## config.mk

```make
export PLATFORM = ihp-sg13g2
export DESIGN_NAME = fetch_unit
export DESIGN_NICKNAME = d
export VERILOG_FILES = /design/src/rtl/fetch_unit.sv
export SDC_FILE = /design/constraint.sdc
export NUM_CORES = 1
export LEC_CHECK = 0
export BUFFER_PORTS_ARGS = -buffer_cell sg13g2_buf_2
export CORE_MARGIN = 30
export CORE_UTILIZATION = 45
export CTS_BUF_LIST = sg13g2_buf_4 sg13g2_buf_8 sg13g2_buf_16
export DETAILED_ROUTE_END_ITERATION = 16
export PLACE_DENSITY = 0.79
export RECOVER_POWER = 25
export SYNTH_ARGS = -nofsm -noshare
export SYNTH_HDL_FRONTEND = slang
export SYNTH_SLANG_ARGS = --single-unit
```

## constraint.sdc

```tcl
create_clock -name clk -period 1.5 [get_ports clk]
set_input_delay 0.075 -clock clk [delete_from_list [all_inputs] [get_ports clk]]
set_output_delay 0.075 -clock clk [all_outputs]
set_load 0.03 [all_outputs]
```

## src/rtl/fetch_unit.sv

```systemverilog
// Instruction-fetch stage: owns the fetch PC and issues one memory request at a time.
// It holds each returned instruction in a one-entry valid/ready buffer for decode.
module fetch_unit #(
    parameter logic [31:0] RESET_PC = 32'h0000_0000,
    parameter logic [31:0] PC_STEP  = 32'd4
) (
    input  logic        clk,
    input  logic        reset,
    input  logic [31:0] pc,
    input  logic        pc_sel,
    output logic [31:0] pc_next,
    output logic        imem_req,
    output logic [31:0] imem_addr,
    input  logic        imem_gnt,
    input  logic        imem_rvalid,
    input  logic [31:0] imem_rdata,
    output logic        if_valid,
    input  logic        if_ready,
    output logic [31:0] if_instr,
    output logic [31:0] if_pc
);

    typedef enum logic [1:0] {
        IDLE = 2'd0,
        REQ  = 2'd1,
        WAIT = 2'd2
    } state_t;

    state_t      state_q;
    logic [31:0] fetch_pc_q;
    logic [31:0] req_pc_q;
    logic        drop_q;
    logic        if_valid_q;
    logic [31:0] if_instr_q;
    logic [31:0] if_pc_q;

    always_ff @(posedge clk) begin
        if (!reset) begin
            state_q    <= IDLE;
            fetch_pc_q <= RESET_PC;
            req_pc_q   <= '0;
            drop_q     <= 1'b0;
            if_valid_q <= 1'b0;
            if_instr_q <= '0;
            if_pc_q    <= '0;
        end else begin
            if (if_ready) begin
                if_valid_q <= 1'b0;
            end

            unique case (state_q)
                IDLE: begin
                    if (!if_valid_q || if_ready) begin
                        state_q <= REQ;
                    end
                end
                REQ: begin
                    if (imem_gnt) begin
                        req_pc_q <= fetch_pc_q;
                        drop_q   <= pc_sel;
                        state_q  <= WAIT;
                    end
                end
                WAIT: begin
                    if (imem_rvalid) begin
                        // A same-cycle redirect makes this response stale, just like a pending drop.
                        if (!drop_q && !pc_sel) begin
                            if_instr_q <= imem_rdata;
                            if_pc_q    <= req_pc_q;
                            if_valid_q <= 1'b1;
                        end
                        drop_q  <= 1'b0;
                        state_q <= IDLE;
                    end else if (pc_sel) begin
                        drop_q <= 1'b1;
                    end
                end
                default: state_q <= IDLE;
            endcase

            if ((state_q == REQ && imem_gnt) || pc_sel) begin
                fetch_pc_q <= pc;
            end

            // Redirect flushes the buffer last so it wins over a same-cycle load.
            if (pc_sel) begin
                if_valid_q <= 1'b0;
            end
        end
    end

    assign pc_next   = fetch_pc_q + PC_STEP;
    assign imem_req  = (state_q == REQ);
    assign imem_addr = fetch_pc_q;
    assign if_valid  = if_valid_q;
    assign if_instr  = if_instr_q;
    assign if_pc     = if_pc_q;

endmodule

```

# Word level (Yosys, flattened, before mapping)
# Cells that the tools add are included.
op_classes:
  n_lt_le_gt_ge: 0
  addsub: 1
  n_shift: 0
  mux: 12
  multipliers: 0
  bitwise_logic: 1
  eq_ne: 6
  n_reduce_logical: 14
  n_div: 0
op_table:
  columns: ["op", "count"]
  rows:
  - ["$add 32x3->32 const B", 1]
  - ["$reduce_and 3->1", 3]
  - ["$mux 1", 7]
  - ["$mux 2", 3]
  - ["$pmux 2 s3", 1]
  - ["$ne 2x2->1 const B", 2]
  - ["$logic_not 1->1", 3]
  - ["$ne 3x3->1 const B", 1]
  - ["$eq 2x1->1 const B", 1]
  - ["$eq 2x2->1 const B", 1]
  - ["$logic_and 1x1->1", 2]
  - ["$logic_not 2->1", 1]
  - ["$logic_or 1x1->1", 2]
  - ["$ne 2x1->1 const B", 1]
  - ["$pmux 1 s2", 1]
  - ["$reduce_and 2->1", 1]
  - ["$reduce_bool 2->1", 1]
  - ["$reduce_or 2->1", 1]
  - ["$not 1->1", 1]
totals:
  ff_bits: 132
  output_inout_bits: 130
  mem_bits_rw: 0
  rom_bits: 0
  mem_count: 0
  elab_cells: 41
  input_bits: 70
  latch_bits: 0

# Depth between registers and ports, before layout
# Gate-level depths: netlist of the first run.
logic_depth:
  ltp_word: 5
  depth_mapped: 6
  depth_no_buf: 4

# Worst setup path before layout of the first run
# No wires, ideal clock.
synth_path:
  path_kind: "reg-to-output"
  startpoint: "reg fetch_pc_q[3], in the netlist imem_addr[3]"
  endpoint: "out pc_next[22]"
  arrival_time_ns: 1.257
  path_stages_with_launch: 7
  n_path_buf: 2
  slack_ns: 0.168
  required_time_ns: 1.425
  cell_sequence: "dfrbpq_1 buf_4 nand4_1 nor3_2 buf_8 nand4_1 xnor2_1"
synth_between:
  elab_chain_cells: 1
synth_rtl:
  columns: ["element", "line_no", "rtl"]
  rows:
  - ["start, declared", "30", "logic [31:0] fetch_pc_q;"]
  - ["start signal, assigned", "82", "fetch_pc_q <= pc;"]
  - ["$add 32x3->32", "92", "assign pc_next = fetch_pc_q + PC_STEP;"]
  - ["end, declared", "11", "output logic [31:0] pc_next,"]
# Every way passes these cells.

# Worst setup path after layout of the first run
layout_path:
  startpoint: "reg fetch_pc_q[4], in the netlist imem_addr[4]"
  endpoint: "out pc_next[18]"
# The elaborated chain is that of the path after synthesis.

==> flow_metrics.env, run 1 <==
export IMPL_powerDensity_nw_per_um2=588
export IMPL_finClkSkew_ns=0.00534
export IMPL_finalMaxSlewViolations=0
export IMPL_wirelength_metal2_mm=17.0
export IMPL_crit_buf_inv=4
export IMPL_synth_comb_area_leader="simple AND/OR/NAND/NOR gates"
export IMPL_synth_yosys_seq_area_share_pct=57.0
export IMPL_drv_fanout=1
export IMPL_grt_antenna_before_repair=0
export IMPL_cp_slowest_stage_delay_ns=0.19
export IMPL_via_per_inst=5.08
export IMPL_yosysWarnings=1
export IMPL_slowest_stage="dfrbpq_1"
export IMPL_netlist_area_sq_um=11300
export IMPL_synth_mux_area_share_pct=9.95
export IMPL_htreeDepth=5
export IMPL_setup_viol=15
export IMPL_first_pass_iters=5
export IMPL_finalWeightedCongestion=0.570
export IMPL_stdcell_area_sq_um=17300
export IMPL_placed_area_sq_um=14300
export IMPL_insertion_delay_ns=0.37
export IMPL_fmax_mhz=624
export IMPL_drt_iter0_markers=258
export IMPL_areaGrowthSynthToFinish_pct=52.6
export IMPL_worstPathArrival_ns=1.53
export IMPL_grt_pass1_vias=5787
export IMPL_cp_start_kind="flip-flop"
export IMPL_die_x_microns=219
export IMPL_io_buffers=199
export IMPL_fin_ws_ns=-0.103
export IMPL_hold_viol=0
export IMPL_synth_cell_types=26
export IMPL_cp_end_kind="output port"
export IMPL_leakage_nw=597
export IMPL_synth_xor_area_share_pct=3.71
export IMPL_total_power_mw=10.2
export IMPL_wl_metal4_microns=410
export IMPL_fin_crit_ns=1.60
export IMPL_vias=5666
export IMPL_worst_pin_slew_ns=0.478
export IMPL_max_slew_margin_pct=80.9
export IMPL_syn_avg_cell_area_sq_um=18.9
export IMPL_ys_top_cells_by_count="dfrbpq_1, nand2_1, a21oi_1, and2_1, nand2b_1"
export IMPL_critPathMaxFanout=5
export IMPL_n_antenna_cell=0
export IMPL_yosys_area_share_simple_pct=19.5
export IMPL_violations="fanout limit, setup timing"
export IMPL_gr_total_overflow=0
export IMPL_initial_core_util_pct=46.2
export IMPL_drive_above_1_share_pct=21.5
export IMPL_run_status="complete, but fails checks"
export IMPL_place_hpwl_mm=21.2
export IMPL_routed_wl_metal3_mm=12.4
export IMPL_min_period_over_period_pct=107
export IMPL_crit_type="reg2out"
export IMPL_die_h_microns=219
export IMPL_wirelength_mm=29.8
export IMPL_rows=41
export IMPL_synth_area_top_cells="dfrbpq_1, mux2_1, a21oi_1"
export IMPL_cts_buffer_depth=3
export IMPL_cts_root_buf="buf_8"
export IMPL_maxCapViolCount=0
export IMPL_yosysTopAreaCell="dfrbpq_1"
export IMPL_design_core_area_sq_um=24500
export IMPL_synth_top_area_share_pct=57.0
export IMPL_grt_util_all_layers_pct=8.02
export IMPL_synth_most_common_cell="dfrbpq_1"
export IMPL_synth_seq_cells=132
export IMPL_grt_max_degree=17
export IMPL_dieArea_sq_um=47900
export IMPL_post_place_ws_ns=0.120
export IMPL_clk_pin_slew_ns=0.02
export IMPL_drc=0
export IMPL_hp_class="in2reg"
export IMPL_cts_buffers=49
export IMPL_wl_per_cell_microns=26.7
export IMPL_rsz0062_at_grt="true"
export IMPL_synth_main_ff_cell="dfrbpq_1"
export IMPL_synthCells=601
export IMPL_antenna_left=0
export IMPL_numClockSinks=132
export IMPL_required_ns=1.42
export IMPL_ir_worst_vdd_v=0.0285
export IMPL_path_delay_family="buffers and inverters"
export IMPL_io_pins=200
export IMPL_synth_compound_area_share_pct=5.60
export IMPL_nWellTaps=0
export IMPL_grt_pass1_wl_mm=42.8
export IMPL_crit_chain="nand4_1, buf_4, nor3_2, buf_8, buf_8, nand4_1, xnor2_1, buf_2"
export IMPL_nets=1183
export IMPL_cts_tree="done"
cell type report:
class / instances / area (sq um)
repair buffers: 379 / 3880
clock inverters: 4 / 21.8
clock buffers: 49 / 1500
inverters: 4 / 21.8
tie cells: 132 / 958
fillers: 1103 / 7240
multi-input cells: 415 / 4430
flip-flops and latches: 132 / 6490
where the power goes:
| group | internal [mW] | switching [mW] |
|---|---|---|
| clock | 3.16 | 1.27 |
| sequential | 4.89 | 0.0554 |
| combinational | 0.398 | 0.393 |
sequential cells by signal, summed over array words and instances, names as in the netlist:
| signal | cells |
|---|---|
| imem_addr | 32 |
| req_pc_q | 32 |
| if_pc | 32 |
| if_valid | 1 |
| drop_q | 1 |
| state_q | 2 |
| if_instr | 32 |
tightest hold or removal path, cell delays in order:
cell     delay [ns]
buf_2          0.06
inv_1          0.04
nand2_1        0.07
o21ai_1        0.09
nor3_1         0.03
logic make-up (layout without fill, tap and decap cells):
logic type	count (synthesis)	in the layout
AOI/OAI and AO/OA	70	70
xor gates and xnor gates	29	29
buffers and inverters	53	436
DFF	132	132
muxes	62	62
other	1	132
and+or+nand+nor	254	254
final timing paths:
kind / from / end / slack (ns) / depth (start not counted)
worst min register to register: req_pc_q[0] / if_pc[0] / 0.29 / 2
worst max register to register: state_q[0] / if_valid / 0.14 / 7
worst max-delay path: imem_addr[4] / pc_next[18] / -0.10 / 8
worst min-delay path: if_ready / state_q[0] / 0.03 / 5
timing repair:
item | CTS | global route
resized for setup | 20 | 28
hold buffers | 69 | 0
endpoints found under the setup margin | 22 | 23
endpoints found under the hold margin | 71 | 0
pin swaps | 14 | 13
setup buffers | 12 | 16
layout by cell type, fill, tap and decap left out, drive strengths merged, types with 11 or more instances in the layout:
cell type / n
a21oi: 68
mux2: 62
tiehi: 132
nand4: 11
and2: 68
dlygate4sd3: 69
xnor2: 24
buf: 359
nand2: 78
nand2b: 67
dfrbpq: 132
layer usage:
layer / track usage [%] / vias up / share of wire, %
Metal1: - / 2989 / -
Metal4: 0.0908 / 0 / 1.4
Metal3: 12.2 / 87 / 41
Metal2: 20.8 / 2590 / 57
Metal5: 0 / - / 0
metrics by stage:
stage | std cells | setup TNS (ns) | util (%) | hold WS, ns
after CTS | 1099 | -0.223 | 69.9 | 0.0127
after floorplan | 732 | 0 | - | 0.134
after global placement | 965 | 0 | 58.3 | 0.243
after global routing | 1115 | -3.12 | 70.5 | 0.0477
after detailed placement | 965 | 0 | 58.3 | 0.245
final | 1115 | -0.755 | 70.5 | 0.0329
Power figures use the tool's default switching activity.
==> inputs of run 2 (changes only) <==
--- a/config.mk
+++ b/config.mk
@@ -6,11 +6,11 @@
 export NUM_CORES = 1
 export LEC_CHECK = 0
 export BUFFER_PORTS_ARGS = -buffer_cell sg13g2_buf_2
-export CORE_MARGIN = 30
-export CORE_UTILIZATION = 45
+export CORE_MARGIN = 18
+export CORE_UTILIZATION = 53
 export CTS_BUF_LIST = sg13g2_buf_4 sg13g2_buf_8 sg13g2_buf_16
 export DETAILED_ROUTE_END_ITERATION = 16
-export PLACE_DENSITY = 0.79
+export PLACE_DENSITY = 0.9
 export RECOVER_POWER = 25
 export SYNTH_ARGS = -nofsm -noshare
 export SYNTH_HDL_FRONTEND = slang
==> flow_metrics.env, run 2 (same netlist as run 1, synthesis figures left out) <==
export IMPL_htreeDepth=5
export IMPL_fmax_mhz=606
export IMPL_grt_util_all_layers_pct=11.8
export IMPL_drc=0
export IMPL_grt_max_degree=17
export IMPL_vias=5992
export IMPL_nets=1178
export IMPL_finalWeightedCongestion=0.545
export IMPL_setup_viol=20
export IMPL_wl_per_cell_microns=27.5
export IMPL_drv_fanout=1
export IMPL_leakage_nw=397
export IMPL_run_status="complete, but fails checks"
export IMPL_fillCellCount=719
export IMPL_cts_root_buf="buf_8"
export IMPL_die_x_microns=182
export IMPL_hp_class="in2reg"
export IMPL_timing_setup_tns_ns=-1.36
export IMPL_cts_buffers=49
export IMPL_max_slew_margin_pct=82.6
export IMPL_grt_pass1_wl_mm=44.6
export IMPL_stdcell_area_sq_um=17200
export IMPL_mostFrequentLayoutCells="buf_2, buf_1, tiehi, dfrbpq_1, nand2_1"
export IMPL_nWellTaps=0
export IMPL_ir_worst_vdd_v=0.0131
export IMPL_total_power_mw=10.2
export IMPL_io_pins=200
export IMPL_die_h_microns=182
export IMPL_areaGrowthSynthToFinish_pct=51.8
export IMPL_cp_end_kind="output port"
export IMPL_multi_input_area_sq_um=4420
export IMPL_dieArea_sq_um=33200
export IMPL_maxCapViolCount=0
export IMPL_worstPathArrival_ns=1.58
export IMPL_place_hpwl_mm=18.5
export IMPL_cts_buffer_depth=3
export IMPL_grt_antenna_before_repair=0
export IMPL_holdWs_ns=0.0365
export IMPL_via_per_inst=5.40
export IMPL_design_core_area_sq_um=21000
export IMPL_placed_area_sq_um=14200
export IMPL_ff_latch_area_sq_um=6500
export IMPL_final_common_cell="buf_2"
export IMPL_min_period_over_period_pct=110
export IMPL_worst_pin_slew_ns=0.437
export IMPL_required_ns=1.42
export IMPL_first_pass_iters=4
export IMPL_fin_ws_ns=-0.150
export IMPL_drive_above_1_share_pct=22.4
export IMPL_clk_pin_slew_ns=0.02
export IMPL_hold_viol=0
export IMPL_rows=38
export IMPL_numClockSinks=132
export IMPL_n_antenna_cell=0
export IMPL_grt_pass1_vias=5960
export IMPL_crit_type="reg2out"
export IMPL_initial_core_util_pct=54.1
export IMPL_finClkSkew_ns=0.00952
export IMPL_drt_iter0_markers=422
export IMPL_post_place_ws_ns=0.186
export IMPL_gr_total_overflow=0
export IMPL_cp_start_kind="flip-flop"
export IMPL_fin_crit_ns=1.65
export IMPL_insertion_delay_ns=0.36
export IMPL_rsz0062_at_grt="true"
export IMPL_wirelength_mm=30.6
export IMPL_powerDensity_nw_per_um2=593
export IMPL_finalMaxSlewViolations=0
export IMPL_violations="fanout limit, setup timing"
export IMPL_cts_tree="done"
export IMPL_antenna_left=0
export IMPL_io_buffers=199
export IMPL_critPathMaxFanout=5
run 2: cell count changes in the layout (fill, tap and decap cells not counted), sizes merged:
cell,change
buf,-4
dlygate4sd3,-1
run 2: final cells by class:
| type | count | area share (%) |
|---|---|---|
| tie | 132 | 5.56 |
| sequential | 132 | 37.8 |
| clock inverter | 4 | 0.126 |
| multi-input combinational | 415 | 25.7 |
| timing repair buffer | 374 | 22.0 |
| inverter | 4 | 0.126 |
| clock buffer | 49 | 8.73 |
run 2: worst paths after layout:
kind | startpoint | endpoint | slack [ns] | cells past startpoint
worst min register to register | req_pc_q[0] | if_pc[0] | 0.30 | 2
worst min-delay path | pc[29] | imem_addr[29] | 0.04 | 3
worst max-delay path | imem_addr[17] | pc_next[30] | -0.15 | 8
worst max register to register | state_q[1] | req_pc_q[28] | 0.15 | 6
run 2: worst max-delay path, cell delays in order (launching register included):
cell and delay, ns:
dfrbpq_2 0.19, nand4_1 0.13, buf_4 0.11, buf_4 0.08, nor4_2 0.13, buf_2 0.14, nand4_1 0.17, xnor2_1 0.13
buf_2 0.14
run 2: what timing repair did:
action | CTS | global route
pin swaps | 11 | 24
hold buffers | 68 | 0
endpoints found under the setup margin | 21 | 34
endpoints found under the hold margin | 69 | 0
gates resized for setup | 23 | 33
setup buffers | 17 | 19
run 2: metal layers:
layer | GRT usage (%) | routed length [microns] | vias to the layer above
Metal4 | 0.569 | 1310 | 0
Metal1 | - | - | 2973
Metal3 | 16.0 | 11700 | 225
Metal5 | 0 | 0 | -
Metal2 | 32.7 | 17500 | 2794
run 2: power by group:
part	switching (mW)	internal (mW)
logic	0.395	0.383
clock network	1.33	3.16
registers	0.0563	4.89
run 2: stage by stage:
stage | cells | utilization [%]
4_1_cts | 1092 | 81.4
3_3_place_gp | 954 | 67.7
6_report | 1110 | 82.2
2_1_floorplan | 732 | -
3_5_place_dp | 954 | 67.7
5_1_grt | 1110 | 82.2
==> inputs of run 3 (changes only) <==
--- a/config.mk
+++ b/config.mk
@@ -7,10 +7,10 @@
 export LEC_CHECK = 0
 export BUFFER_PORTS_ARGS = -buffer_cell sg13g2_buf_2
 export CORE_MARGIN = 18
-export CORE_UTILIZATION = 53
+export CORE_UTILIZATION = 45
 export CTS_BUF_LIST = sg13g2_buf_4 sg13g2_buf_8 sg13g2_buf_16
 export DETAILED_ROUTE_END_ITERATION = 16
-export PLACE_DENSITY = 0.9
+export PLACE_DENSITY = 0.79
 export RECOVER_POWER = 25
 export SYNTH_ARGS = -nofsm -noshare
 export SYNTH_HDL_FRONTEND = slang
==> flow_metrics.env, run 3 (same netlist as run 1, synthesis figures left out) <==
export IMPL_run_status="complete, but fails checks"
export IMPL_violations="fanout limit, setup timing"
export IMPL_total_power_mw=10.1
export IMPL_hp_class="in2reg"
export IMPL_cp_start_kind="flip-flop"
export IMPL_dieArea_sq_um=37900
export IMPL_cp_common_cell="buf_8"
export IMPL_holdPathStages=5
export IMPL_drc=0
export IMPL_min_period_over_period_pct=104
export IMPL_finClkSkew_ns=0.00395
export IMPL_drv_fanout=1
export IMPL_timing_rr_end="req_pc_q[29]"
export IMPL_finalMaxSlewViolations=0
export IMPL_via_per_inst=5.01
export IMPL_rsz0062_at_grt="true"
export IMPL_mostFrequentLayoutCells="buf_2, tiehi, buf_1, dfrbpq_1, nand2_1"
export IMPL_setup_viol=13
export IMPL_hold_viol=0
export IMPL_die_h_microns=195
export IMPL_grt_antenna_before_repair=0
export IMPL_wirelength_mm=27.0
export IMPL_nets=1163
export IMPL_insertion_delay_ns=0.36
export IMPL_numClockSinks=132
export IMPL_r2r_start="state_q[0]"
export IMPL_powerDensity_nw_per_um2=591
export IMPL_nWellTaps=0
export IMPL_grt_max_degree=17
export IMPL_drt_iter0_markers=257
export IMPL_initial_core_util_pct=46.2
export IMPL_fin_crit_ns=1.55
export IMPL_cts_root_buf="buf_8"
export IMPL_clk_pin_slew_ns=0.03
export IMPL_worst_pin_slew_ns=0.337
export IMPL_cts_tree="done"
export IMPL_antenna_left=0
export IMPL_place_hpwl_mm=18.3
export IMPL_critPathLaunch="imem_addr[2]"
export IMPL_drive_above_1_share_pct=21.6
export IMPL_areaGrowthSynthToFinish_pct=51.0
export IMPL_max_slew_margin_pct=86.6
export IMPL_r2r_cells=6
export IMPL_cp_end_kind="output port"
export IMPL_finalWeightedCongestion=0.563
export IMPL_reg2reg_slack_ns=0.18
export IMPL_slowest_stage="dfrbpq_2"
export IMPL_grt_util_all_layers_pct=9.27
export IMPL_vias=5491
export IMPL_timing_setup_tns_ns=-0.251
export IMPL_grt_pass1_vias=5603
export IMPL_rows=41
export IMPL_ir_worst_vdd_v=0.0118
export IMPL_htreeDepth=5
export IMPL_crit_type="reg2out"
export IMPL_holdWs_ns=0.0461
export IMPL_min_to="state_q[0]"
export IMPL_wl_per_cell_microns=24.6
export IMPL_cts_buffer_depth=3
export IMPL_leakage_nw=600
export IMPL_post_place_ws_ns=0.174
export IMPL_first_pass_iters=4
export IMPL_cts_buffers=49
export IMPL_worstPathArrival_ns=1.48
export IMPL_design_core_area_sq_um=24500
export IMPL_crit_chain="nand4_1, nor3_2, buf_8, buf_8, nor2b_2, xor2_1, buf_2"
export IMPL_n_antenna_cell=0
export IMPL_gr_total_overflow=0
export IMPL_die_x_microns=195
export IMPL_io_buffers=199
export IMPL_final_core_util_pct=69.8
export IMPL_fmax_mhz=644
export IMPL_fin_ws_ns=-0.0530
export IMPL_critPathMaxFanout=7
export IMPL_required_ns=1.42
export IMPL_min_from="if_ready"
export IMPL_final_common_cell="buf_2"
export IMPL_cp_slowest_stage_delay_ns=0.19
export IMPL_io_pins=200
export IMPL_grt_pass1_wl_mm=40.3
export IMPL_maxCapViolCount=0
run 3: cell count changes in the layout (fill, tap and decap cells not counted):
| cell | delta |
|---|---|
| dlygate4sd3_1 | +1 |
| buf_8 | +5 |
| nor2_1 | +1 |
| nor2_2 | -1 |
| buf_2 | -6 |
| buf_4 | -6 |
| dfrbpq_1 | +4 |
| buf_1 | -9 |
| dfrbpq_2 | -4 |
run 3: per-layer routing:
layer / vias up / part of all wire (%) / routed length [microns] / global-route usage, %
Metal5: - / 0 / 0 / 0
Metal2: 2434 / 57 / 15300 / 24.8
Metal3: 107 / 41 / 11100 / 13.6
Metal1: 2950 / - / - / -
Metal4: 0 / 2.5 / 675 / 0
run 3: worst max-delay path by stage:
stage / endpoint / cells after the start / slack (ns)
after floorplan: pc_next[22] / 6 / 0.17
after global placement: pc_next[15] / 6 / 0.20
after detailed placement: pc_next[30] / 5 / 0.17
after CTS: pc_next[28] / 7 / -0.03
after global routing: pc_next[31] / 7 / -0.16
final: pc_next[15] / 7 / -0.05
run 3: what timing repair did:
| action | 4_1_cts | 5_1_grt |
|---|---|---|
| endpoints found under the setup margin | 22 | 23 |
| setup buffers | 11 | 9 |
| hold endpoints to repair | 69 | 0 |
| hold buffers | 69 | 0 |
| gates resized for setup | 22 | 22 |
| pin swaps | 15 | 13 |
| gates cloned | 0 | 0 |
run 3: worst max-delay path: cells and delay by family, from the launching register on:
kind / cells / cell delay [ns]
xor gates and xnor gates: 1 / 0.14
buffers and inverters: 3 / 0.34
DFF: 1 / 0.19
and+or+nand+nor: 3 / 0.45
run 3: area by class of cell:
| cell class | count | area, sq um |
|---|---|---|
| fill | 1134 | 7410 |
| sequential | 132 | 6500 |
| multi-input combinational | 415 | 4420 |
| timing repair buffer | 359 | 3720 |
| clock buffer | 49 | 1500 |
| tie | 132 | 958 |
| clock inverter | 4 | 21.8 |
| inverter | 4 | 21.8 |
run 3: where the power goes:
group          total [mW]  switching [mW]  internal, mW
clock                4.41            1.25          3.16
combinational       0.773           0.381         0.392
sequential           4.95          0.0546          4.89
run 3: metrics by stage:
stage | area [sq um] | std cells
after floorplan | 12300 | 732
after global placement | 14200 | 953
after detailed placement | 14200 | 953
after CTS | 17100 | 1086
after global routing | 17100 | 1095
final | 17100 | 1095
